**src/rtl/cdr_lock_controller_pkg.sv**
```systemverilog
// Shared types and default thresholds for the CDR lock sequencer.
// Imported by the sequencer top and by the error-window compare.
package cdr_lock_controller_pkg;

  localparam int GAIN_W = 4;
  localparam int ERR_W_DEF = 8;
  localparam int LOCK_THRESH_DEF = 2;
  localparam int UNLOCK_THRESH_DEF = 6;
  localparam int ACQ_QUAL_DEF = 16;
  localparam int LOCK_CYCLES_DEF = 64;
  localparam int UNLOCK_CYCLES_DEF = 16;
  localparam int ACQ_TIMEOUT_DEF = 4096;

  typedef enum logic [2:0] {
    ST_IDLE    = 3'd0,
    ST_CLEAR   = 3'd1,
    ST_ACQUIRE = 3'd2,
    ST_TRACK   = 3'd3,
    ST_LOCKED  = 3'd4
  } cdr_state_e;

  function automatic int max2(input int a, input int b);
    return (a > b) ? a : b;
  endfunction

endpackage

```
**src/rtl/cdr_lock_controller_err_window.sv**
```systemverilog
// Phase error magnitude and window compares for the lock sequencer.
// Magnitude is one bit wider than the error so the most negative code fits.
module cdr_err_window
  import cdr_lock_controller_pkg::*;
#(
  parameter int ERR_W = ERR_W_DEF,
  parameter int LOCK_THRESH = LOCK_THRESH_DEF,
  parameter int UNLOCK_THRESH = UNLOCK_THRESH_DEF
) (
  input  logic signed [ERR_W-1:0] phase_error,
  output logic        [ERR_W:0]   err_mag,
  output logic                    in_win,
  output logic                    abort
);

  logic signed [ERR_W:0] err_ext;

  assign err_ext = {phase_error[ERR_W-1], phase_error};

  always_comb begin
    err_mag = err_ext;
    if (err_ext < 0) err_mag = -err_ext;
  end

  assign in_win = err_mag <= (ERR_W+1)'(LOCK_THRESH);
  assign abort  = err_mag >  (ERR_W+1)'(UNLOCK_THRESH);

endmodule

```
**src/rtl/cdr_lock_controller.sv**
```systemverilog
// CDR acquisition/lock sequencer: picks loop-filter gains, clears the
// integrator on (re)acquisition and declares lock with hysteresis.
module cdr_lock_controller
  import cdr_lock_controller_pkg::*;
#(
  parameter int ERR_W = ERR_W_DEF,
  parameter int LOCK_THRESH = LOCK_THRESH_DEF,
  parameter int UNLOCK_THRESH = UNLOCK_THRESH_DEF,
  parameter int ACQ_QUAL = ACQ_QUAL_DEF,
  parameter int LOCK_CYCLES = LOCK_CYCLES_DEF,
  parameter int UNLOCK_CYCLES = UNLOCK_CYCLES_DEF,
  parameter int ACQ_TIMEOUT = ACQ_TIMEOUT_DEF,
  parameter logic [GAIN_W-1:0] KP_ACQ = 4'd2,
  parameter logic [GAIN_W-1:0] KI_ACQ = 4'd4,
  parameter logic [GAIN_W-1:0] KP_TRK = 4'd4,
  parameter logic [GAIN_W-1:0] KI_TRK = 4'd8
) (
  input  logic                    clk,
  input  logic                    reset,
  input  logic                    enable,
  input  logic                    err_valid,
  input  logic signed [ERR_W-1:0] phase_error,
  output logic [GAIN_W-1:0]       kp_shift,
  output logic [GAIN_W-1:0]       ki_shift,
  output logic                    lf_clear,
  output logic                    locked,
  output logic [2:0]              state_out,
  output logic                    acq_timeout,
  output logic [7:0]              relock_count
);

  localparam int IN_W  = $clog2(max2(ACQ_QUAL, LOCK_CYCLES) + 1);
  localparam int OUT_W = $clog2(UNLOCK_CYCLES + 1);
  localparam int TMO_W = $clog2(ACQ_TIMEOUT + 1);

  localparam logic [IN_W-1:0]  IN_QUAL = IN_W'(ACQ_QUAL - 1);
  localparam logic [IN_W-1:0]  IN_LOCK = IN_W'(LOCK_CYCLES - 1);
  localparam logic [OUT_W-1:0] OUT_END = OUT_W'(UNLOCK_CYCLES - 1);
  localparam logic [TMO_W-1:0] TMO_END = TMO_W'(ACQ_TIMEOUT - 1);

  cdr_state_e state, state_d;
  logic [IN_W-1:0]  in_cnt, in_d;
  logic [OUT_W-1:0] out_cnt, out_d;
  logic [TMO_W-1:0] tmo_cnt, tmo_d;
  logic [7:0]       relock_d;
  logic             tmo_hit;
  logic [ERR_W:0]   err_mag;
  logic             in_win, abort;

  cdr_err_window #(
    .ERR_W(ERR_W),
    .LOCK_THRESH(LOCK_THRESH),
    .UNLOCK_THRESH(UNLOCK_THRESH)
  ) u_win (
    .phase_error(phase_error),
    .err_mag(err_mag),
    .in_win(in_win),
    .abort(abort)
  );

  always_comb begin
    state_d  = state;
    in_d     = in_cnt;
    out_d    = out_cnt;
    tmo_d    = tmo_cnt;
    relock_d = relock_count;
    tmo_hit  = 1'b0;
    if (!enable) begin
      state_d = ST_IDLE;
      in_d    = '0;
      out_d   = '0;
      tmo_d   = '0;
    end else begin
      unique case (state)
        ST_IDLE: state_d = ST_CLEAR;
        ST_CLEAR: begin
          in_d    = '0;
          out_d   = '0;
          tmo_d   = '0;
          state_d = ST_ACQUIRE;
        end
        ST_ACQUIRE: begin
          if (tmo_cnt != TMO_END) tmo_d = tmo_cnt + 1'b1;
          if (err_valid) begin
            if (!in_win) in_d = '0;
            else if (!(&in_cnt)) in_d = in_cnt + 1'b1;
          end
          // qualification beats a coincident timeout
          if (err_valid && in_win && in_cnt >= IN_QUAL) begin
            state_d = ST_TRACK;
            in_d    = '0;
            tmo_d   = '0;
          end else if (tmo_cnt >= TMO_END) begin
            state_d = ST_CLEAR;
            tmo_hit = 1'b1;
          end
        end
        ST_TRACK: begin
          if (err_valid) begin
            if (abort) begin
              state_d = ST_ACQUIRE;
              in_d    = '0;
              tmo_d   = '0;
            end else if (!in_win) begin
              in_d = '0;
            end else if (in_cnt >= IN_LOCK) begin
              state_d = ST_LOCKED;
              in_d    = '0;
              out_d   = '0;
            end else begin
              in_d = in_cnt + 1'b1;
            end
          end
        end
        ST_LOCKED: begin
          if (err_valid) begin
            if (in_win) begin
              out_d = '0;
            end else if (out_cnt >= OUT_END) begin
              state_d = ST_ACQUIRE;
              out_d   = '0;
              in_d    = '0;
              tmo_d   = '0;
              if (!(&relock_count)) relock_d = relock_count + 1'b1;
            end else begin
              out_d = out_cnt + 1'b1;
            end
          end
        end
        default: state_d = ST_IDLE;
      endcase
    end
  end

  always_ff @(posedge clk) begin
    if (!reset) begin
      state        <= ST_IDLE;
      in_cnt       <= '0;
      out_cnt      <= '0;
      tmo_cnt      <= '0;
      relock_count <= '0;
      kp_shift     <= KP_ACQ;
      ki_shift     <= KI_ACQ;
      lf_clear     <= 1'b0;
      locked       <= 1'b0;
      acq_timeout  <= 1'b0;
    end else begin
      state        <= state_d;
      in_cnt       <= in_d;
      out_cnt      <= out_d;
      tmo_cnt      <= tmo_d;
      relock_count <= relock_d;
      lf_clear     <= state_d == ST_CLEAR;
      locked       <= state_d == ST_LOCKED;
      acq_timeout  <= tmo_hit;
      if (state_d == ST_TRACK || state_d == ST_LOCKED) begin
        kp_shift <= KP_TRK;
        ki_shift <= KI_TRK;
      end else begin
        kp_shift <= KP_ACQ;
        ki_shift <= KI_ACQ;
      end
    end
  end

  assign state_out = state;

endmodule

```
**config.mk**
```make
export PLATFORM = ihp-sg13g2
export DESIGN_NAME = cdr_lock_controller
export DESIGN_NICKNAME = d
export VERILOG_FILES = /design/src/rtl/cdr_lock_controller_pkg.sv /design/src/rtl/cdr_lock_controller_err_window.sv /design/src/rtl/cdr_lock_controller.sv
export SDC_FILE = /design/constraint.sdc
export NUM_CORES = 1
export LEC_CHECK = 0
export ABC_AREA = 0
export BUFFER_PORTS_ARGS = -buffer_cell sg13g2_buf_4
export CAP_MARGIN = 20
export CORE_MARGIN = 25
export CORE_UTILIZATION = 35
export DETAILED_ROUTE_END_ITERATION = 6
export SLEW_MARGIN = 15
export SYNTH_ARGS = -nofsm -noshare
export SYNTH_HDL_FRONTEND = slang
export SYNTH_SLANG_ARGS = --single-unit
```
**constraint.sdc**
```tcl
create_clock -name clk -period 1.7 [get_ports clk]
set_input_delay 0.17 -clock clk [delete_from_list [all_inputs] [get_ports clk]]
set_output_delay 0.17 -clock clk [all_outputs]
set_load 0.1 [all_outputs]
```
==> results.py, run 1 <==
metrics = {
    "floorplan": {
        "initial_core_util_pct": 36.2,
        "die-height_um": 163,
        "ios": 34,
        "dieWidth_um": 163,
        "rows": 29,
        "dieArea_um2": 26400,
        "core_um2": 12300,
        "tap-cell-count": 0,
    },
    "timing": {
        "fin_skew_ns": 0.00600,
        "max_slew.worst_pin.slew_ns": 0.281,
        "setup_tns_ns": 0,
        "fin_hold_ws_ns": 0.0959,
        "maxSlewHeadroom_pct": 88.8,
        "rsz0062_at_grt": "false",
        "min_period_ns": 1.50,
        "period_share_pct": 88.5,
        "setup_violations": 0,
        "hold_viol": 0,
        "timing.fmax_mhz": 665,
        "drv_fanout": 0,
        "maxSlewViolCount": 0,
        "setup_ws_ns": 0.195,
    },
    "power": {
        "p_clk_share_pct": 22.7,
        "comb_power_share_pct": 8.1,
        "ir_worst_vdd_mv": 2.57,
        "sequentialPowerShare_pct": 69.2,
        "total_power_mw": 1.80,
        "power_density_nw_per_um2": 342,
        "switching_power_uw": 317,
        "swShare_pct": 17.6,
        "p_leak_nw": 452,
        "internal-power_mw": 1.48,
    },
    "clock_network": {
        "cts_setup_buffers": 0,
        "clock_latency_ns": 0.23,
        "cts_tree": "built",
        "htreeDepth": 3,
        "cts_buffer_depth": 2,
        "clock-sinks": 39,
        "cts_resized": 0,
        "ctsHoldBuffers": 0,
        "clkTransAtPathRegs_ns": 0.04,
        "clockRootBuffer": "buf_4",
        "cts_buffers": 9,
    },
    "final_layout": {
        "fin_util_pct": 42.9,
        "n_fill_cell": 791,
        "num_antenna_cells": 0,
        "final_area_um2": 5260,
        "syn2layout_area_growth_pct": 18.5,
        "nets": 393,
        "fin_cells": 380,
        "drive_above_1_share_pct": 12.4,
    },
    "grt": {
        "overflow": 0,
        "grt_max_degree": 9,
        "antenna_found_initial": 0,
        "grt_pass1_wl_mm": 13.4,
        "grt_pass1_vias": 2196,
        "grtUsageTotal_pct": 4.48,
    },
    "logic_synthesis": {
        "synth.avg_cell_area_um2": 14.8,
        "synth_area_leaders": "dfrbpq_1 43%, a21oi_1 7.4%, o21ai_1 4.9%, nor2_1 4.7%, and2_1 3.3%",
        "yosysTopAreaCell": "dfrbpq_1",
        "ys.flop_type": "dfrbpq_1",
        "syn_area_um2": 4440,
        "netlist.area_leader.share_pct": 43.1,
        "ys_seq_area_share_pct": 43.1,
        "ys_types": 35,
        "yosys_warnings": 1,
        "synthCells": 300,
        "synth_seq_cells": 39,
    },
    "setup_path": {
        "cp_max_fo": 8,
        "endpoint_kind": "flip-flop",
        "cp.arrival_ns": 1.59,
        "criticalPathCategory": "reg -> reg",
        "critPathLaunchType": "flip-flop",
        "required_ns": 1.79,
    },
    "route": {
        "metal2_length_mm": 4.30,
        "via_per_inst": 5.83,
        "ant_nets": 0,
        "routedWlPerCell_um": 21.7,
        "first_iter_violations": 187,
        "wl_metal4_um": 298,
        "wirelength_mm": 8.26,
        "drcViolationCount": 0,
        "metal3_length_mm": 3.66,
        "first_pass_iters": 4,
        "vias": 2217,
    },
    "placement": {
        "place_ws_ns": 0.139,
        "port_buffers": 29,
        "place_inst": 370,
        "placed_area_um2": 5120,
        "hpwlAfterDp_mm": 6.54,
        "place_congestion": 0.494,
    },
    "status": {
        "outcome": "finished clean",
    },
    "worst_hold_path": {
        "worst_hold_path_type": "in -> reg",
    },
    "run": {
        "maxCapViolCount": 0,
    },
}
-- metal layers --
| metal | vias to the layer above | track usage [%] | share of wire [%] |
|---|---|---|---|
| Metal4 | 0 | 0 | 3.6 |
| Metal1 | 1199 | - | - |
| Metal5 | - | 0 | 0 |
| Metal2 | 978 | 11.8 | 52 |
| Metal3 | 40 | 6.72 | 44 |
-- cells in the final DEF (no fill, tap or decap), drive strengths merged --
cell type and count:
a21o 6, a21oi 38, a221oi 3, a22oi 4
and2 16, and3 6, and4 4, buf 55
dfrbpq 39, inv 11, mux2 3, nand2 18
nand2b 12, nand3 13, nand3b 5, nand4 11
nor2 30, nor2b 10, nor3 8, nor4 1
o21ai 24, or2 2, or3 10, or4 2
tiehi 39, tielo 4, xor2 6
-- cells by family after synthesis --
logic type | count (synthesis) | share of synthesized area [%]
compound gates | 75 | 16.6
buf+inv | 27 | 4.79
flops | 39 | 43.1
simple gates | 148 | 31.9
mux | 3 | 1.27
other cells | 2 | 0.327
xor+xnor | 6 | 1.96
-- path summary, 6_finish.rpt --
kind | start | endpoint | slack, ns | cells past startpoint
max | state_out[0]$_SDFF_PN0_ | in_cnt[5]$_SDFFE_PN0P_ | 0.20 | 8
min | reset | relock_count[6]$_SDFFE_PN0P_ | 0.1 | 2
max reg2reg | state_out[0]$_SDFF_PN0_ | in_cnt[5]$_SDFFE_PN0P_ | 0.20 | 8
min reg2reg | tmo_cnt[5]$_SDFFE_PN0P_ | tmo_cnt[5]$_SDFFE_PN0P_ | 0.33 | 2
-- power groups by stage --
stage | logic (mW) | clock network, mW | registers [mW]
floorplan | 0.0879 | 0 | 1.28
global placement | 0.144 | 0 | 1.26
detailed placement | 0.145 | 0 | 1.26
CTS | 0.145 | 0.430 | 1.24
global route | 0.160 | 0.472 | 1.24
finish | 0.145 | 0.408 | 1.24
-- Yosys cell counts, drive strengths merged, types with 3 or more instances --
cell,number
nand3b,5
buf,17
nand2b,12
mux2,3
nor3,8
nand2,18
and2,16
o21ai,24
dfrbpq,39
xor2,6
a22oi,4
and3,6
nand4,11
or3,10
and4,4
nor2,30
a221oi,3
nand3,13
inv,10
a21o,6
a21oi,38
nor2b,10
-- sequential cells by signal (all words and copies together) (netlist names) --
register      flops
out_cnt           4
ki_shift          2
tmo_cnt          13
locked            1
relock_count      8
in_cnt            7
lf_clear          1
acq_timeout       1
state_out         2
-- cell type report --
type / count / area [um2] / area share, %
multi-input cells: 232 / 2300 / 43.7
tie cells: 43 / 312 / 5.94
inverters: 10 / 54.4 / 1.04
clock buffers: 9 / 131 / 2.49
flip-flops and latches: 39 / 1910 / 36.3
repair buffers: 46 / 544 / 10.4
clock inverters: 1 / 5.44 / 0.104
-- worst max-delay path, stage by stage (launching register included) --
cell	delay [ns]
dfrbpq_1	0.22
buf_1	0.14
nor2b_1	0.19
and2_1	0.17
a22oi_1	0.11
nor3_2	0.24
and2_1	0.15
o21ai_1	0.06
a21oi_1	0.08
Note: power is estimated with default switching activity, not from simulation.
==> run 2: changes to the inputs <==
==> constraint.sdc (replaced) <==
create_clock -name clk -period 1.57 [get_ports clk]
set_input_delay 0.157 -clock clk [delete_from_list [all_inputs] [get_ports clk]]
set_output_delay 0.157 -clock clk [all_outputs]
set_load 0.1 [all_outputs]
==> results.py, run 2 (same netlist as run 1, synthesis figures left out) <==
metrics = {
    "setup_path": {
        "criticalPathCategory": "reg -> reg",
        "cp_slowest_cell": "dfrbpq_1",
        "endpoint_kind": "flip-flop",
        "worstReg2RegStart": "in_cnt[1]$_SDFFE_PN0P_",
        "cp.buffers_inverters": 1,
        "path_cells": "and4_2, o21ai_1, nand2b_1, o21ai_1, buf_2, nor2_1, o21ai_1, a21oi_1",
        "critPathLaunchType": "flip-flop",
        "required_ns": 1.68,
        "cp.arrival_ns": 1.56,
        "cp_max_fo": 7,
        "crit_family": "compound AO/OA/AOI/OAI gates",
        "crit_start": "in_cnt[1]$_SDFFE_PN0P_",
        "cp_common_cell": "o21ai_1",
        "max_stage_delay_ns": 0.23,
    },
    "timing": {
        "drv_fanout": 0,
        "fin_skew_ns": 0.00685,
        "hold_viol": 0,
        "setup_violations": 0,
        "maxSlewHeadroom_pct": 88.6,
        "period_share_pct": 92.2,
        "timing.fmax_mhz": 691,
        "rsz0062_at_grt": "false",
        "setup_tns_ns": 0,
        "setup_ws_ns": 0.122,
        "maxSlewViolCount": 0,
        "max_slew.worst_pin.slew_ns": 0.286,
        "min_period_ns": 1.45,
    },
    "final_layout": {
        "n_fill_cell": 791,
        "num_antenna_cells": 0,
        "regMostFlops": "tmo_cnt",
        "fin_util_pct": 43.0,
        "nets": 394,
        "final_cell_mix": "39 x tiehi, 38 x dfrbpq_1, 38 x buf_4, 36 x a21oi_1, 29 x nor2_1",
        "syn2layout_area_growth_pct": 18.9,
        "drive_above_1_share_pct": 13.6,
        "largest_register_ff_count": 13,
        "multi_input_area_um2": 2300,
        "seq_area_um2": 1910,
        "final_common_cell": "tiehi",
        "top_regs": "tmo_cnt: 13 flops, relock_count: 8 flops, in_cnt: 7 flops",
    },
    "floorplan": {
        "dieWidth_um": 163,
        "dieArea_um2": 26400,
        "rows": 29,
        "die-height_um": 163,
        "initial_core_util_pct": 36.2,
        "ios": 34,
        "tap-cell-count": 0,
        "core_um2": 12300,
    },
    "power": {
        "ir_worst_vdd_mv": 2.84,
        "power_density_nw_per_um2": 369,
        "p_leak_nw": 449,
    },
    "placement": {
        "place_congestion": 0.495,
        "hpwlAfterDp_mm": 6.45,
        "place_ws_ns": 0.0706,
        "port_buffers": 29,
    },
    "grt": {
        "grt_pass1_vias": 2234,
        "antenna_found_initial": 0,
        "grt_pass1_wl_mm": 13.2,
        "overflow": 0,
        "grt_max_degree": 9,
        "grtUsageTotal_pct": 4.41,
    },
    "route": {
        "first_pass_iters": 4,
        "vias": 2238,
        "wl_metal4_um": 179,
        "ant_nets": 0,
        "metal2_length_mm": 4.24,
        "metal3_length_mm": 3.73,
        "via_per_inst": 5.87,
        "routedWlPerCell_um": 21.4,
        "wirelength_mm": 8.14,
        "first_iter_violations": 111,
        "drcViolationCount": 0,
    },
    "worst_hold_path": {
        "worst_hold_path_type": "in -> reg",
        "hp-start": "reset",
    },
    "clock_network": {
        "cts_buffers": 9,
        "clock-sinks": 39,
        "clockRootBuffer": "buf_4",
        "htreeDepth": 3,
        "clock_latency_ns": 0.23,
        "ctsHoldBuffers": 0,
        "cts_tree": "built",
        "clkTransAtPathRegs_ns": 0.04,
        "cts_buffer_depth": 2,
    },
    "status": {
        "outcome": "finished clean",
    },
    "run": {
        "maxCapViolCount": 0,
    },
}
run 2: layout make-up:
| type | instances | share of cell area, % |
|---|---|---|
| inverter | 10 | 1.03 |
| multi-input combinational | 232 | 43.6 |
| sequential | 39 | 36.3 |
| timing repair buffer | 47 | 10.6 |
| clock buffer | 9 | 2.48 |
| clock inverter | 1 | 0.103 |
| tie | 43 | 5.92 |
run 2: path summary, 6_finish.rpt:
kind | depth (start not counted) | slack (ns) | end
max | 8 | 0.12 | tmo_cnt[6]$_SDFFE_PN0P_
min | 2 | 0.09 | relock_count[6]$_SDFFE_PN0P_
max reg2reg | 8 | 0.12 | tmo_cnt[6]$_SDFFE_PN0P_
min reg2reg | 1 | 0.31 | in_cnt[6]$_SDFFE_PN0P_
run 2: timing repair:
item / 4_1_cts / 5_1_grt
setup endpoints to repair: 0 / 11
gates resized for setup: 0 / 4
setup buffers: 0 / 1
run 2: metal layers:
metal | up-vias | global-route usage, % | share of wire [%]
Metal5 | - | 0 | 0
Metal4 | 0 | 0 | 2.2
Metal3 | 32 | 7.09 | 46
Metal2 | 1000 | 11.0 | 52
Metal1 | 1206 | - | -
run 2: per-stage QoR:
step,cell area [um2],instances,hold slack [ns],total power [mW]
2_1_floorplan,4730,341,0.244,1.48
3_3_place_gp,5120,370,0.305,1.52
3_5_place_dp,5120,370,0.303,1.52
4_1_cts,5260,380,0.0793,1.97
5_1_grt,5270,381,0.0713,2.02
6_report,5270,381,0.0898,1.95
run 2: report_power, final:
group	total [mW]	switching (mW)	internal (mW)
registers	1.35	0.00315	1.34
clock network	0.440	0.228	0.212
logic	0.159	0.112	0.0467
total	1.95	0.343	1.60
